<file path="src/rtl/dac_stream_core.sv">
// Buffers bus-written samples and releases one per programmable period to a 10-bit DAC, data changing half a period before the rising data clock.
// Pop-to-pin latency 1 cycle; no backpressure: writes to a full FIFO are dropped and flagged, empty periods hold the last sample and flag underrun.
module dac_stream_core #(
  parameter int C_FIFO_DEPTH = 16,
  parameter int C_DIV_WIDTH  = 16
) (
  input  logic                            Bus2IP_Clk,
  input  logic                            Bus2IP_Reset,
  input  logic [0:9]                      wr_data,
  input  logic                            wr_en,
  output logic                            fifo_full,
  output logic [$clog2(C_FIFO_DEPTH):0]   fifo_level,
  input  logic                            enable,
  input  logic [C_DIV_WIDTH-1:0]          div,
  input  logic                            fmt_sel,
  input  logic                            pin_md,
  input  logic                            clk_md,
  input  logic                            pwrdn,
  input  logic                            underrun_clr,
  input  logic                            overflow_clr,
  output logic                            underrun,
  output logic                            overflow,
  output logic [0:9]                      S_Data,
  output logic                            S_Clkout,
  output logic                            S_DCLKIO,
  output logic                            S_Format,
  output logic                            S_PinMD,
  output logic                            S_ClkMD,
  output logic                            S_PWRDN
);
  localparam int L   = $clog2(C_FIFO_DEPTH);
  localparam int LW  = L + 1;
  localparam int DW1 = C_DIV_WIDTH + 1;

  logic [0:9]             mem [C_FIFO_DEPTH];
  logic [L-1:0]           wr_ptr, rd_ptr;
  logic [L:0]             level_q, level_d;
  logic [C_DIV_WIDTH-1:0] div_q, phase_q, div_eff, div_d, phase_d;
  logic [DW1-1:0]         half_d;
  logic                   period_end, push, pop, clk_d;

  assign div_eff    = (div == '0) ? C_DIV_WIDTH'(1) : div;
  assign period_end = enable && (phase_q == div_q);
  assign fifo_full  = (level_q == LW'(C_FIFO_DEPTH));
  assign fifo_level = level_q;
  // Fullness is judged before any same-cycle pop, so a pop never makes room.
  assign push       = wr_en && !fifo_full;
  assign pop        = period_end && (level_q != '0);

  always_comb begin
    div_d   = div_q;
    phase_d = phase_q;
    level_d = level_q;
    if (!enable) begin
      div_d   = div_eff;
      phase_d = div_eff;
    end else if (period_end) begin
      div_d   = div_eff;
      phase_d = '0;
    end else begin
      phase_d = phase_q + C_DIV_WIDTH'(1);
    end
    // Half-period threshold follows the divider governing the next cycle's period.
    half_d = ({1'b0, div_d} + DW1'(1)) >> 1;
    clk_d  = enable && ({1'b0, phase_d} >= half_d);
    if (push && !pop) begin
      level_d = level_q + LW'(1);
    end else if (pop && !push) begin
      level_d = level_q - LW'(1);
    end
  end

  always_ff @(posedge Bus2IP_Clk) begin
    if (push) begin
      mem[wr_ptr] <= wr_data;
    end
  end

  always_ff @(posedge Bus2IP_Clk or posedge Bus2IP_Reset) begin
    if (Bus2IP_Reset) begin
      wr_ptr   <= '0;
      rd_ptr   <= '0;
      level_q  <= '0;
      div_q    <= C_DIV_WIDTH'(1);
      phase_q  <= C_DIV_WIDTH'(1);
      S_Data   <= '0;
      S_Clkout <= 1'b0;
      S_DCLKIO <= 1'b0;
      underrun <= 1'b0;
      overflow <= 1'b0;
      S_Format <= 1'b0;
      S_PinMD  <= 1'b0;
      S_ClkMD  <= 1'b0;
      S_PWRDN  <= 1'b1;
    end else begin
      div_q    <= div_d;
      phase_q  <= phase_d;
      level_q  <= level_d;
      S_Clkout <= clk_d;
      S_DCLKIO <= clk_d;
      if (push) begin
        wr_ptr <= wr_ptr + L'(1);
      end
      if (pop) begin
        rd_ptr <= rd_ptr + L'(1);
        S_Data <= mem[rd_ptr];
      end
      if (underrun_clr) begin
        underrun <= 1'b0;
      end else if (period_end && (level_q == '0)) begin
        underrun <= 1'b1;
      end
      if (overflow_clr) begin
        overflow <= 1'b0;
      end else if (wr_en && fifo_full) begin
        overflow <= 1'b1;
      end
      S_Format <= fmt_sel;
      S_PinMD  <= pin_md;
      S_ClkMD  <= clk_md;
      S_PWRDN  <= pwrdn;
    end
  end
endmodule
</file>
<file path="config.mk">
export PLATFORM = asap7
export DESIGN_NAME = dac_stream_core
export DESIGN_NICKNAME = d
export VERILOG_FILES = /design/src/rtl/dac_stream_core.sv
export SDC_FILE = /design/constraint.sdc
export NUM_CORES = 1
export LEC_CHECK = 0
export BUFFER_PORTS_ARGS = -buffer_cell BUFx2_ASAP7_75t_R
export CAP_MARGIN = 15
export CORE_AREA = 1 1 18.6 18.8
export CORNER = BC
export DETAILED_ROUTE_END_ITERATION = 10
export DIE_AREA = 0 0 19.6 19.8
export GPL_TIMING_DRIVEN = 0
export MAX_ROUTING_LAYER = M5
export PLACE_DENSITY = 0.83
export SLEW_MARGIN = 10
export SYNTH_ARGS = -nofsm -noshare
export SYNTH_HDL_FRONTEND = slang
export SYNTH_SLANG_ARGS = --single-unit
</file>
<file path="constraint.sdc">
# times in ps, capacitances in fF
create_clock -name Bus2IP_Clk -period 380 [get_ports Bus2IP_Clk]
set_input_delay 38 -clock Bus2IP_Clk [delete_from_list [all_inputs] [get_ports Bus2IP_Clk]]
set_output_delay 38 -clock Bus2IP_Clk [all_outputs]
set_load 0.5 [all_outputs]
</file>
==> reports/results.tsv, run 1 <==
stage	metric	value	unit
power	P_sw	1198	uW
hold_path	hold_sp	div[15]	
global_routing	GR Util M2	28.70	%
global_routing	gr usage total	15.91	%
detailed_routing	Routed WL	3944	um
synthesis	post-synth top area cell	DFFHQNx1	
clock_tree	CTS H-Tree Depth	1	
hold_path	hold path depth	4	
clock_tree	Clock Pin Slew Worst Setup and Hold Paths	13	ps
clock_tree	Skew-Pair Late Insertion Delay	77	ps
synthesis	sequential share of the synthesized area	40.93	%
timing	final hold vios	0	
critical_path	r2r startpoint	phase_q[0]$_DFF_PP1_	
detailed_routing	initial DRC count	423	
critical_path	Top delay family on crit path	simple AND/OR/NAND/NOR gates	
synthesis	top cells by area, synth	DFFHQNx1 (27%), DFFASRHQNx1 (14%), AO21x1 (9.9%)	
timing	Max-Slew Margin vs Limit	65.03	%
power	worst-case vdd ir drop	4.917	mV
timing	Final setup viols	0	
critical_path	CP max stage delay	42	ps
critical_path	CP Cell Sequence	BUFx6f, XOR2x1, OR4x1, OR2x6, OA211x2, AO21x2, INVx5, AND4x1, BUFx6f, AND2x4, XNOR2x2, XOR2x2, AND4x1, AND3x1, AO21x2	
cells_and_area	Fill cells	1481	
global_routing	vias in the first global route	11830	
die	die width	19.60	um
critical_path	Worst EP required	440	ps
detailed_routing	Residual DRC	0	
critical_path	startpoint types	flip-flop	
cells_and_area	share of cells above drive strength 1	34.65	%
critical_path	slowest CP cell	DFFASRHQNx1	
synthesis	Syn. warnings	1	
synthesis	mapped cell area	171.4	sq um
power	Sw Ratio	31.00	%
synthesis	post-synthesis adder-cell area fraction	0	%
die	I/O pin cnt	60	
power	power share of the clock group	18.8	%
synthesis	Compound-Gate Fraction of Synth Area	23.07	%
die	Die H	19.80	um
run_status	outcome	completed	
die	die area	388.1	sq um
timing	minimum clock period	377.1	ps
timing	Fin Hold WS	2.258	ps
placement	count of input and output buffers	59	
critical_path	Crit Path Max Fanout	9	
cells_and_area	Layout area overhead	15.44	%
clock_tree	CTS Buf Count	27	
die	Core Area	308.0	sq um
critical_path	critical path capture point type	flip-flop	
timing	Clock Skews	6.693	ps
timing	Slew Limit Fails	0	
global_routing	M3 Track Usage GR	26.56	%
timing	post-route clock period utilization	99.23	%
synthesis	Mean Syn Cell Area	0.1278	sq um
placement	routability cong.	0.6687	
synthesis	post-synth cell types	46	
detailed_routing	Wirelength per Cell	2.251	um
cells_and_area	Layout Nets	1637	
synthesis	#FFs+latches synth	222	
power	P_leak	0.1178	uW
critical_path	FF-to-FF path depth	15	
power	Power Density	19520	nW/um^2
clock_tree	clk root buf	BUFx4	
die	num rows	65	
detailed_routing	DR pass1 iterations	4	
synthesis	Synth top area share	27.22	%
detailed_routing	Final ANT Viol Nets	0	
critical_path	Crit Reg-Reg Endpoint	S_DCLKIO$_DFF_PP0_	
power	Comb pwr share	34.3	%
clock_tree	CTS tree	done	
global_routing	first-pass GRT wire length	6128	um
placement	cell area after placement	182.5	sq um
power	cell-internal power	2665	uW
global_routing	GRT overflow	0	
global_routing	GRT Max-Usage Layer	M2	
placement	hpwl dp	2739	um
detailed_routing	total number of vias	13080	
critical_path	Buf/Inv on CP	3	
critical_path	Crit Path Class	flip-flop to flip-flop	
die	Initial Util	55.65	%
cells_and_area	fin area	197.9	sq um
synthesis	simple logic cell fraction of the synthesized area	23.80	%
hold_path	Worst Hold Path EP	phase_q[15]$_DFF_PP0_	
run	# Max-Cap Violations	0	
timing	highest clock rate	2652	MHz
timing	setup repair after global routing missed its margin	true	
timing	Slew @ Worst Pin	111.9	ps
synthesis	XOR/XNOR Fraction of Synth Area	3.658	%
power	Reg power frac	46.9	%
synthesis	largest family of logic cells by synthesized area	simple AND/OR/NAND/NOR gates	
critical_path	reg2reg setup slack	3	ps
hold_path	worst hold path type	primary input to flip-flop	
clock_tree	number of buffers on the longest clock path	3	
global_routing	GRT M4 Usage	1.828	%
clock_tree	CTS Sinks	222	
detailed_routing	post-DR vias/cell	7.463	
synthesis	number of cells produced by synthesis	1341	
global_routing	largest net degree at the start of global routing	35	
critical_path	CP arrival	437	ps
cells_and_area	ant diodes	0	
cells_and_area	Layout Utilization	64.24	%
power groups by stage:
stage / logic (uW) / clock network, uW / registers, uW
floorplan: 1140 / 0 / 1810
global route: 1380 / 753 / 1830
detailed placement: 1270 / 0 / 1840
finish: 1320 / 725 / 1810
global placement: 1250 / 0 / 1840
CTS: 1310 / 725 / 1810
synth_stat cells, drive strengths merged:
library cell / n
OA21: 26
AO221: 4
AO31: 2
NOR3: 1
XOR2: 22
OR4: 13
OR5: 2
DFFHQN: 160
AO222: 1
AND2: 38
AO211: 3
AO32: 9
DFFASRHQN: 62
OA222: 1
NOR2: 175
OR2: 11
NAND3: 3
TIEHI: 1
AO22: 4
AND5: 6
OA211: 97
OA22: 2
AO21: 195
AND4: 10
AND3: 41
OR3: 60
NAND2: 91
AOI21: 13
AOI211: 5
AOI22: 5
XNOR2: 17
BUF: 110
OAI21: 12
INV: 139
cells by family (layout without fill, tap and decap cells):
kind of cell,Yosys count,after routing
flops,222,222
xor+xnor,39,39
compound gates,379,379
other cells,1,62
simple gates,451,451
buf+inv,249,469
layout by cell type, fill, tap and decap left out, types with 10 or more instances in the layout:
master,count
OR3x1,59
AND2x2,37
OAI21x1,12
BUFx4f,11
AND3x1,41
DFFASRHQNx1,62
INVx1,134
BUFx3,40
BUFx8,24
AOI21x1,13
OA211x2,97
OR4x1,13
TIEHIx1,62
XOR2x2,21
OR2x2,10
BUFx2,239
DFFHQNx1,160
NOR2x1,175
OA21x2,26
XNOR2x2,17
NAND2x1,90
AO21x1,192
metrics by stage:
stage	instances	setup TNS (ps)	worst slack [ps]	total power, uW
floorplan	1402	0	7.983	2957
finish	1752	0	2.941	3863
CTS	1739	0	1.426	3845
global route	1752	-0.6344	-0.6344	3967
global placement	1591	-12.07	-12.07	3087
detailed placement	1592	-14.87	-14.87	3107
routing by layer:
metal	vias to the layer above	routed length, um
M1	4952	-
M5	0	89
M2	7070	1391
M3	936	2003
M4	118	460
M6	0	0
M7	-	0
final cells by class:
cell class / count / area, sq um / area share, %
well taps: 130 / 3.791 / 1.916
clock buffers: 43 / 6.022 / 3.043
clock inverters: 7 / 0.4957 / 0.2505
inverters: 139 / 6.226 / 3.146
tie cells: 62 / 2.712 / 1.371
repair buffers: 172 / 13.33 / 6.735
multi-input cells: 869 / 86.72 / 43.83
flip-flops and latches: 222 / 70.16 / 35.46
plain buffers: 108 / 8.413 / 4.252
worst max-delay path by stage:
stage / from / endpoint / slack (ps) / depth (start not counted)
after floorplan: phase_q[7]$_DFF_PP0_ / S_DCLKIO$_DFF_PP0_ / 8 / 15
after global placement: phase_q[7]$_DFF_PP0_ / S_DCLKIO$_DFF_PP0_ / -12 / 15
after detailed placement: phase_q[7]$_DFF_PP0_ / S_DCLKIO$_DFF_PP0_ / -15 / 15
after CTS: phase_q[1]$_DFF_PP0_ / S_DCLKIO$_DFF_PP0_ / 1 / 13
after global routing: phase_q[0]$_DFF_PP1_ / S_DCLKIO$_DFF_PP0_ / -0.6 / 15
final: phase_q[0]$_DFF_PP1_ / S_DCLKIO$_DFF_PP0_ / 3 / 15
timing repair:
| action | 4_1_cts | 5_1_grt |
|---|---|---|
| cloned | 0 | 1 |
| resized for setup | 2 | 10 |
| hold buffers | 73 | 1 |
| endpoints found under the setup margin | 1 | 1 |
| hold endpoints to repair | 125 | 1 |
| setup buffers | 24 | 13 |
| pin swaps | 6 | 8 |
sequential cells by signal (all words and copies together) (netlist names), 4 cells and up:
signal      flops
phase_q        16
div_q          16
rd_ptr          4
wr_ptr          4
S_Data         10
fifo_level      5
mem           160
worst reg2reg max path, stage by stage, from the launching register on:
cell and delay, ps:
DFFASRHQNx1 42, BUFx6f 18, XOR2x1 19, OR4x1 31
OR2x6 24, OA211x2 24, AO21x2 24, INVx5 10
AND4x1 24, BUFx6f 17, AND2x4 19, XNOR2x2 27
XOR2x2 24, AND4x1 22, AND3x1 20, AO21x2 16
(Power assumes the default switching activity.)
==> run 2, diff against run 1 <==
Settings changed: ABC_AREA set to 1, CORE_AREA 1 1 18.6 18.8 to 1 1 19 19.2, DIE_AREA 0 0 19.6 19.8 to 0 0 20 20.2, SLEW_MARGIN 10 to 25.
==> run 2 against run 1 <==
Net effect: via count shrank 2.2%; fmax is 2.1% higher; register-to-register slack gained 8 ps; first-iteration DRC count fell by 24%; sequential power shrank 9.9%.
==> reports/results.tsv, run 2 <==
stage	metric	value	unit	change
run_status	outcome	completed		
synthesis	count leader, synth	NAND2x1		
synthesis	top cells by count, synth	NAND2x1 (209), INVx1 (181), DFFHQNx1 (160), AO21x1 (154), NOR2x1 (138)		
cells_and_area	ant diodes	0		unchanged
clock_tree	CTS Sinks	222		unchanged
run	# Max-Cap Violations	0		unchanged
timing	Slew @ Worst Pin	71.57	ps	-40.34 ps
die	I/O pin cnt	60		unchanged
critical_path	Worst EP required	439	ps	about the same
cells_and_area	most frequent cells in the layout	NAND2x1 (208), BUFx2 (208), INVx1 (180)		
synthesis	Syn. warnings	1		unchanged
clock_tree	number of buffers on the longest clock path	3		unchanged
global_routing	GRT overflow	0		unchanged
timing	minimum clock period	369.4	ps	-7.643 ps
global_routing	largest net degree at the start of global routing	33		-5.7%
clock_tree	Skew-Pair Late Insertion Delay	76	ps	about the same
detailed_routing	WL M2	1359	um	-2.3%
clock_tree	Clock Pin Slew Worst Setup and Hold Paths	13	ps	about the same
detailed_routing	initial DRC count	321		-24%
die	die area	404.0	sq um	+4.1%
synthesis	post-synth top area cell	DFFHQNx1		
timing	Clock Skews	7.222	ps	+0.5293 ps
placement	Cells after DPL	1654		+3.9%
detailed_routing	post-DR vias/cell	7.138		-4.4%
clock_tree	CTS Buf Count	26		-3.7%
critical_path	Crit Path Class	flip-flop to flip-flop		
timing	final hold vios	0		unchanged
timing	Max-Slew Margin vs Limit	77.63	%	+13 points
hold_path	worst hold path type	primary input to flip-flop		
timing	setup TNS	0	ps	unchanged
placement	count of input and output buffers	51		-14%
synthesis	sequential share of the synthesized area	39.12	%	-1.8 points
synthesis	top cells by area, synth	DFFHQNx1 (26%), DFFASRHQNx1 (13%), NAND2x1 (10%)		
placement	routability cong.	0.6377		-4.6%
global_routing	vias in the first global route	11760		-0.58%
global_routing	first-pass GRT wire length	5924	um	-3.3%
die	Die H	20.20	um	+2.0%
clock_tree	CTS tree	done		
placement	cell area after placement	190.2	sq um	+4.2%
critical_path	Buf/Inv on CP	3		unchanged
cells_and_area	Finished Layout Cells	1791		+2.2%
detailed_routing	Residual DRC	0		unchanged
detailed_routing	M4 wire len	455	um	-1.1%
detailed_routing	Final ANT Viol Nets	0		unchanged
placement	hpwl dp	2802	um	+2.3%
timing	highest clock rate	2707	MHz	+2.1%
detailed_routing	Routed WL	3870	um	-1.9%
die	Core Area	324.3	sq um	+5.3%
timing	Final setup viols	0		unchanged
clock_tree	CTS H-Tree Depth	1		unchanged
critical_path	slowest CP cell	DFFASRHQNx1		
detailed_routing	Wirelength per Cell	2.161	um	-4.0%
synthesis	Synth top area share	26.02	%	-1.2 points
synthesis	Primary FF master, synth	DFFHQNx1		
cells_and_area	Reg with most FFs	mem		
detailed_routing	total number of vias	12790		-2.2%
power	Power Density	17350	nW/um^2	-11%
critical_path	CP Cell Sequence	BUFx3, XNOR2x2, NAND2x1, NOR2x1, NAND2x1, OAI21x1, BUFx3, NAND2x1, NAND2x1, NOR2x2, NAND3x2, NOR2x2, NAND2x2, INVx2, OAI21x1, NAND2x1, NOR2x1, AOI21x1, NOR2x1, NOR2x1, AOI21x1		
cells_and_area	Layout area overhead	13.78	%	
synthesis	number of cells produced by synthesis	1406		+4.8%
cells_and_area	share of cells above drive strength 1	30.42	%	-4.2 points
synthesis	Mean Syn Cell Area	0.1275	sq um	-0.21%
synthesis	mapped cell area	179.3	sq um	+4.6%
timing	Slew Limit Fails	0		unchanged
power	P_leak	0.1181	uW	+0.29%
clock_tree	clk root buf	BUFx4		
critical_path	Crit Path Max Fanout	5		-4
critical_path	Top delay family on crit path	simple AND/OR/NAND/NOR gates		
synthesis	async set-or-reset flop fraction in the synthesized netlist	27.93	%	unchanged
detailed_routing	routed wl M3	1976	um	-1.3%
critical_path	CP max stage delay	55	ps	+12 ps
synthesis	#FFs+latches synth	222		unchanged
critical_path	most used cell, CP	NAND2x1		
critical_path	startpoint types	flip-flop		
critical_path	critical path capture point type	flip-flop		
critical_path	CP arrival	429	ps	-9 ps
power	worst-case vdd ir drop	4.578	mV	-6.9%
die	num rows	67		+3.1%
detailed_routing	DR pass1 iterations	4		unchanged
cells_and_area	fin area	204.0	sq um	+3.1%
cells_and_area	biggest regs	mem (160), div_q (16), phase_q (16)		
die	die width	20	um	+2.0%
synthesis	post-synth cell types	41		-11%
timing	post-route clock period utilization	97.21	%	-2.0 points
global_routing	gr usage total	14.76	%	-1.2 points
die	Initial Util	55.30	%	-0.35 points
cells_and_area	max reg flops	160		unchanged
cells_and_area	Layout Nets	1676		+2.4%
## run 2: cell count changes after synthesis, sizes merged, moves of 32 or more
cell,change
AOI21,+42
INV,+51
OA21,+78
OA211,-92
NOR2,-32
NAND2,+131
AO21,-41
OR3,-57
## run 2: final cells by class
type | instances | area, sq um
buffer | 91 | 7.100
clock buffer | 40 | 5.730
clock inverter | 5 | 0.5978
fill | 1584 | 120.3
inverter | 190 | 8.486
multi-input combinational | 902 | 94.01
sequential | 222 | 70.16
tap | 134 | 3.907
tie | 62 | 2.712
timing repair buffer | 145 | 11.34
## run 2: cell families (layout without fill, tap and decap cells)
| family | after synthesis | after routing | share of synthesized area [%] |
|---|---|---|---|
| AND/OR/NAND/NOR | 431 | 431 | 22.54 |
| flip-flops | 222 | 222 | 39.12 |
| AO/OA/AOI/OAI | 415 | 415 | 24.60 |
| XOR/XNOR | 55 | 55 | 4.967 |
| buffers and inverters | 281 | 471 | 8.667 |
| other | 1 | 62 | 0.02439 |
| adder cells (fa/ha/maj) | 1 | 1 | 0.07317 |
## run 2: report_power, final
part	leakage, uW	internal (uW)	switching, uW
logic	0.0820	637	571
registers	0.0311	1430	199
clock network	0.00498	374	327
total	0.118	2440	1100
## run 2: final timing paths
kind,from,end,slack (ps),cells after the start
max in group asynchronous,Bus2IP_Reset,div_q[0]$_DFF_PP1_,288,8
worst min-delay path,wr_data[9],mem[10][0]$_DFFE_PP_,3,3
worst max register to register,phase_q[0]$_DFF_PP1_,S_DCLKIO$_DFF_PP0_,11,21
worst min register to register,mem[9][0]$_DFFE_PP_,mem[9][0]$_DFFE_PP_,45,2
min in group asynchronous,Bus2IP_Reset,wr_ptr[3]$_DFFE_PP0P_,12,6
worst max-delay path,phase_q[0]$_DFF_PP1_,S_DCLKIO$_DFF_PP0_,11,21
## run 2: per-layer routing
metal	vias to the layer above	track usage (%)	part of all wire, %
M1	4933	-	-
M2	6967	26.54	35
M3	792	24.40	51
M4	93	2.198	12
M5	0	1.612	2.0
M6	0	-	0
M7	-	-	0
## run 2: what timing repair did
| item | 4_1_cts | 5_1_grt |
|---|---|---|
| setup buffers | 0 | 21 |
| endpoints found under the hold margin | 103 | 0 |
| resized for setup | 0 | 10 |
| hold buffers | 69 | 0 |
| endpoints found under the setup margin | 0 | 1 |
## run 2: worst register-to-register path, stage delays in order, from the launching register on
cell	delay (ps)
DFFASRHQNx1	55
BUFx3	21
XNOR2x2	20
NAND2x1	7
NOR2x1	10
NAND2x1	10
OAI21x1	22
BUFx3	25
NAND2x1	9
NAND2x1	15
NOR2x2	19
NAND3x2	26
NOR2x2	24
NAND2x2	17
INVx2	6
OAI21x1	13
NAND2x1	9
NOR2x1	9
AOI21x1	9
NOR2x1	10
NOR2x1	9
AOI21x1	10
## run 2: stage by stage
stage	utilization [%]	power (uW)	hold WS (ps)	setup slack [ps]
floorplan	-	2680	28.03	44.46
global placement	58.47	2800	38.93	15.63
detailed placement	58.64	2820	39.15	9.992
CTS	62.14	3517	0.3155	5.926
global route	62.92	3632	0.2249	-1.809
finish	62.92	3540	2.686	10.58
==> run 3, diff against run 2 <==
Settings changed: CORE_AREA 1 1 19 19.2 to 1 1 24.5 24.7, DIE_AREA 0 0 20 20.2 to 0 0 25.5 25.7, PLACE_DENSITY 0.83 to 0.57.
==> run 3 against run 2 <==
Net effect: clock-buffer cell count fell by 22; largest power group unchanged; register-to-register slack improved by 4 ps; highest routed layer unchanged; critical path depth did not move; critical path type unchanged.
==> reports/results.tsv, run 3 (synthesis gave the netlist of run 2 again) <==
stage	metric	value	unit	change
run_status	outcome	completed		
cells_and_area	max reg flops	160		unchanged
detailed_routing	DR pass1 iterations	5		+1
power	P_leak	0.1158	uW	-1.9%
global_routing	GRT M4 Usage	1.452	%	-0.75 points
cells_and_area	biggest regs	mem (160), div_q (16), phase_q (16)		
critical_path	CP max stage delay	54	ps	about the same
die	Core Area	550.5	sq um	+70%
critical_path	slowest CP cell	DFFASRHQNx1		
power	Reg power frac	46.2	%	about the same
detailed_routing	initial DRC count	243		-24%
timing	highest clock rate	2736	MHz	+1.1%
timing	minimum clock period	365.5	ps	-3.918 ps
timing	post-route clock period utilization	96.18	%	-1.0 points
global_routing	GRT overflow	0		unchanged
cells_and_area	Layout area overhead	12.35	%	
hold_path	Worst Hold Path EP	mem[8][8]$_DFFE_PP_		
cells_and_area	Layout Nets	1626		-3.0%
die	I/O pin cnt	60		unchanged
detailed_routing	Wirelength per Cell	2.339	um	+8.2%
placement	count of input and output buffers	51		unchanged
power	Tot Pwr	3517	uW	-0.65%
power	worst-case vdd ir drop	4.515	mV	-1.4%
power	P_sw	1104	uW	+0.55%
clock_tree	CTS H-Tree Depth	1		unchanged
global_routing	GRT Max-Usage Layer	M2		
hold_path	hold_sp	wr_data[1]		
placement	routability cong.	0.6389		+0.19%
critical_path	CP arrival	415	ps	-13 ps
timing	Fin Hold WS	0.6654	ps	-2.020 ps
critical_path	Buf/Inv on CP	4		+1
die	die area	655.4	sq um	+62%
timing	final hold vios	0		unchanged
power	cell-internal power	2413	uW	-1.2%
critical_path	Crit Path Max Fanout	10		+5
global_routing	first-pass GRT wire length	6197	um	+4.6%
timing	Clock Skews	8.767	ps	+1.545 ps
timing	Slew @ Worst Pin	80.66	ps	+9.085 ps
clock_tree	CTS tree	done		
timing	Slew Limit Fails	0		unchanged
cells_and_area	share of cells above drive strength 1	27.66	%	-2.8 points
critical_path	Crit Path Class	flip-flop to flip-flop		
detailed_routing	post-DR vias/cell	6.889		-3.5%
critical_path	FF-to-FF path depth	21		unchanged
timing	Final setup viols	0		unchanged
power	Power Density	17460	nW/um^2	+0.62%
die	Initial Util	32.58	%	-23 points
detailed_routing	total number of vias	12210		-4.5%
run	# Max-Cap Violations	0		unchanged
clock_tree	Clock Pin Slew Worst Setup and Hold Paths	14	ps	about the same
detailed_routing	Final ANT Viol Nets	0		unchanged
power	Sw Ratio	31.39	%	+0.38 points
cells_and_area	Reg with most FFs	mem		
global_routing	GR Util M2	19.10	%	-7.4 points
clock_tree	CTS Sinks	222		unchanged
timing	setup TNS	0	ps	unchanged
critical_path	Top delay family on crit path	simple AND/OR/NAND/NOR gates		
critical_path	Crit Reg-Reg Endpoint	S_DCLKIO$_DFF_PP0_		
clock_tree	CTS Buf Count	14		-46%
critical_path	startpoint types	flip-flop		
power	Comb pwr share	34.0	%	about the same
hold_path	worst hold path type	primary input to flip-flop		
critical_path	most used cell, CP	NAND2x1		
clock_tree	Skew-Pair Late Insertion Delay	69	ps	-7 ps
timing	Max-Slew Margin vs Limit	74.79	%	-2.8 points
critical_path	Worst EP required	430	ps	-9 ps
global_routing	M3 Track Usage GR	15.02	%	-9.4 points
clock_tree	number of buffers on the longest clock path	3		unchanged
critical_path	reg2reg setup slack	15	ps	+4 ps
critical_path	CP Cell Sequence	BUFx3, XNOR2x2, NAND2x1, NOR2x1, NAND2x1, OAI21x1, BUFx6f, NAND2x1, NAND2x2, INVx2, AND2x4, NAND2x1, NOR3x1, NOR2x1, NAND2x1, INVx1, OAI21x1, AOI21x1, NOR2x1, NOR2x1, AOI21x1		
detailed_routing	Residual DRC	0		unchanged
clock_tree	clk root buf	BUFx8		
global_routing	gr usage total	9.763	%	-5.0 points
cells_and_area	most common cell after layout, fill and taps aside	NAND2x1		
critical_path	r2r startpoint	phase_q[0]$_DFF_PP1_		
power	power share of the clock group	19.8	%	about the same
cells_and_area	ant diodes	0		unchanged
die	Die H	25.70	um	+27%
detailed_routing	Routed WL	4144	um	+7.1%
die	num rows	87		+30%
die	die width	25.50	um	+28%
global_routing	largest net degree at the start of global routing	31		-6.1%
placement	hpwl dp	3112	um	+11%
critical_path	critical path capture point type	flip-flop		
global_routing	vias in the first global route	11170		-5.1%
hold_path	hold path depth	2		-1
cells_and_area	most frequent cells in the layout	NAND2x1 (209), INVx1 (180), BUFx2 (177)		
==> run 3: power by group through the flow <==
stage | registers, uW | logic (uW) | clock network [uW]
5_1_grt | 1640 | 1250 | 733
2_1_floorplan | 1640 | 1040 | 0
3_5_place_dp | 1660 | 1170 | 0
4_1_cts | 1630 | 1190 | 709
6_report | 1630 | 1190 | 697
3_3_place_gp | 1660 | 1160 | 0
==> run 3: worst max-delay path by stage <==
stage / from / endpoint / slack (ps) / depth (start not counted)
after global routing: phase_q[0]$_DFF_PP1_ / S_DCLKIO$_DFF_PP0_ / -1 / 21
after CTS: phase_q[1]$_DFF_PP0_ / S_DCLKIO$_DFF_PP0_ / 5 / 20
after floorplan: phase_q[0]$_DFF_PP1_ / S_DCLKIO$_DFF_PP0_ / 44 / 19
after detailed placement: phase_q[0]$_DFF_PP1_ / S_DCLKIO$_DFF_PP0_ / 10 / 20
after global placement: phase_q[0]$_DFF_PP1_ / S_DCLKIO$_DFF_PP0_ / 12 / 19
final: phase_q[0]$_DFF_PP1_ / S_DCLKIO$_DFF_PP0_ / 15 / 21
==> run 3: area by class of cell <==
| cell class | count | area, sq um |
|---|---|---|
| Clock buffer | 18 | 4.651 |
| Tie cell | 62 | 2.712 |
| Timing Repair Buffer | 107 | 8.471 |
| Inverter | 190 | 8.456 |
| Sequential cell | 222 | 70.16 |
| Multi-Input combinational cell | 902 | 93.76 |
| Tap cell | 174 | 5.074 |
| Buffer | 91 | 7.100 |
| Clock inverter | 6 | 1.094 |
| Fill cell | 2670 | 349.0 |
==> run 3: routing by layer <==
layer,up-vias,wire [um]
M6,0,0
M3,549,1966
M4,40,325
M2,6797,1806
M1,4821,-
M5,0,46
M7,-,0
==> run 3: what timing repair did <==
action | in CTS | in global routing
setup buffers | 0 | 12
hold buffers | 42 | 0
resized for setup | 0 | 3
hold endpoints to repair | 76 | 0
endpoints found under the setup margin | 0 | 1
==> run 3: per-stage QoR <==
stage / worst slack (ps) / utilization (%) / cell area, sq um / cells
global route: -1.192 / 36.60 / 201.5 / 1772
finish: 14.50 / 36.60 / 201.5 / 1772
CTS: 4.671 / 36.38 / 200.3 / 1760
floorplan: 44.46 / - / 182.0 / 1467
detailed placement: 9.708 / 34.78 / 191.5 / 1694
global placement: 12.35 / 34.66 / 190.8 / 1692
==> run 3: worst register-to-register path: cells and delay by family (launching register included) <==
family / cells / stage delay (ps)
AND/OR/NAND/NOR: 12 / 163
buffers and inverters: 4 / 66
flip-flops: 1 / 54
AO/OA/AOI/OAI: 4 / 44
XOR/XNOR: 1 / 25
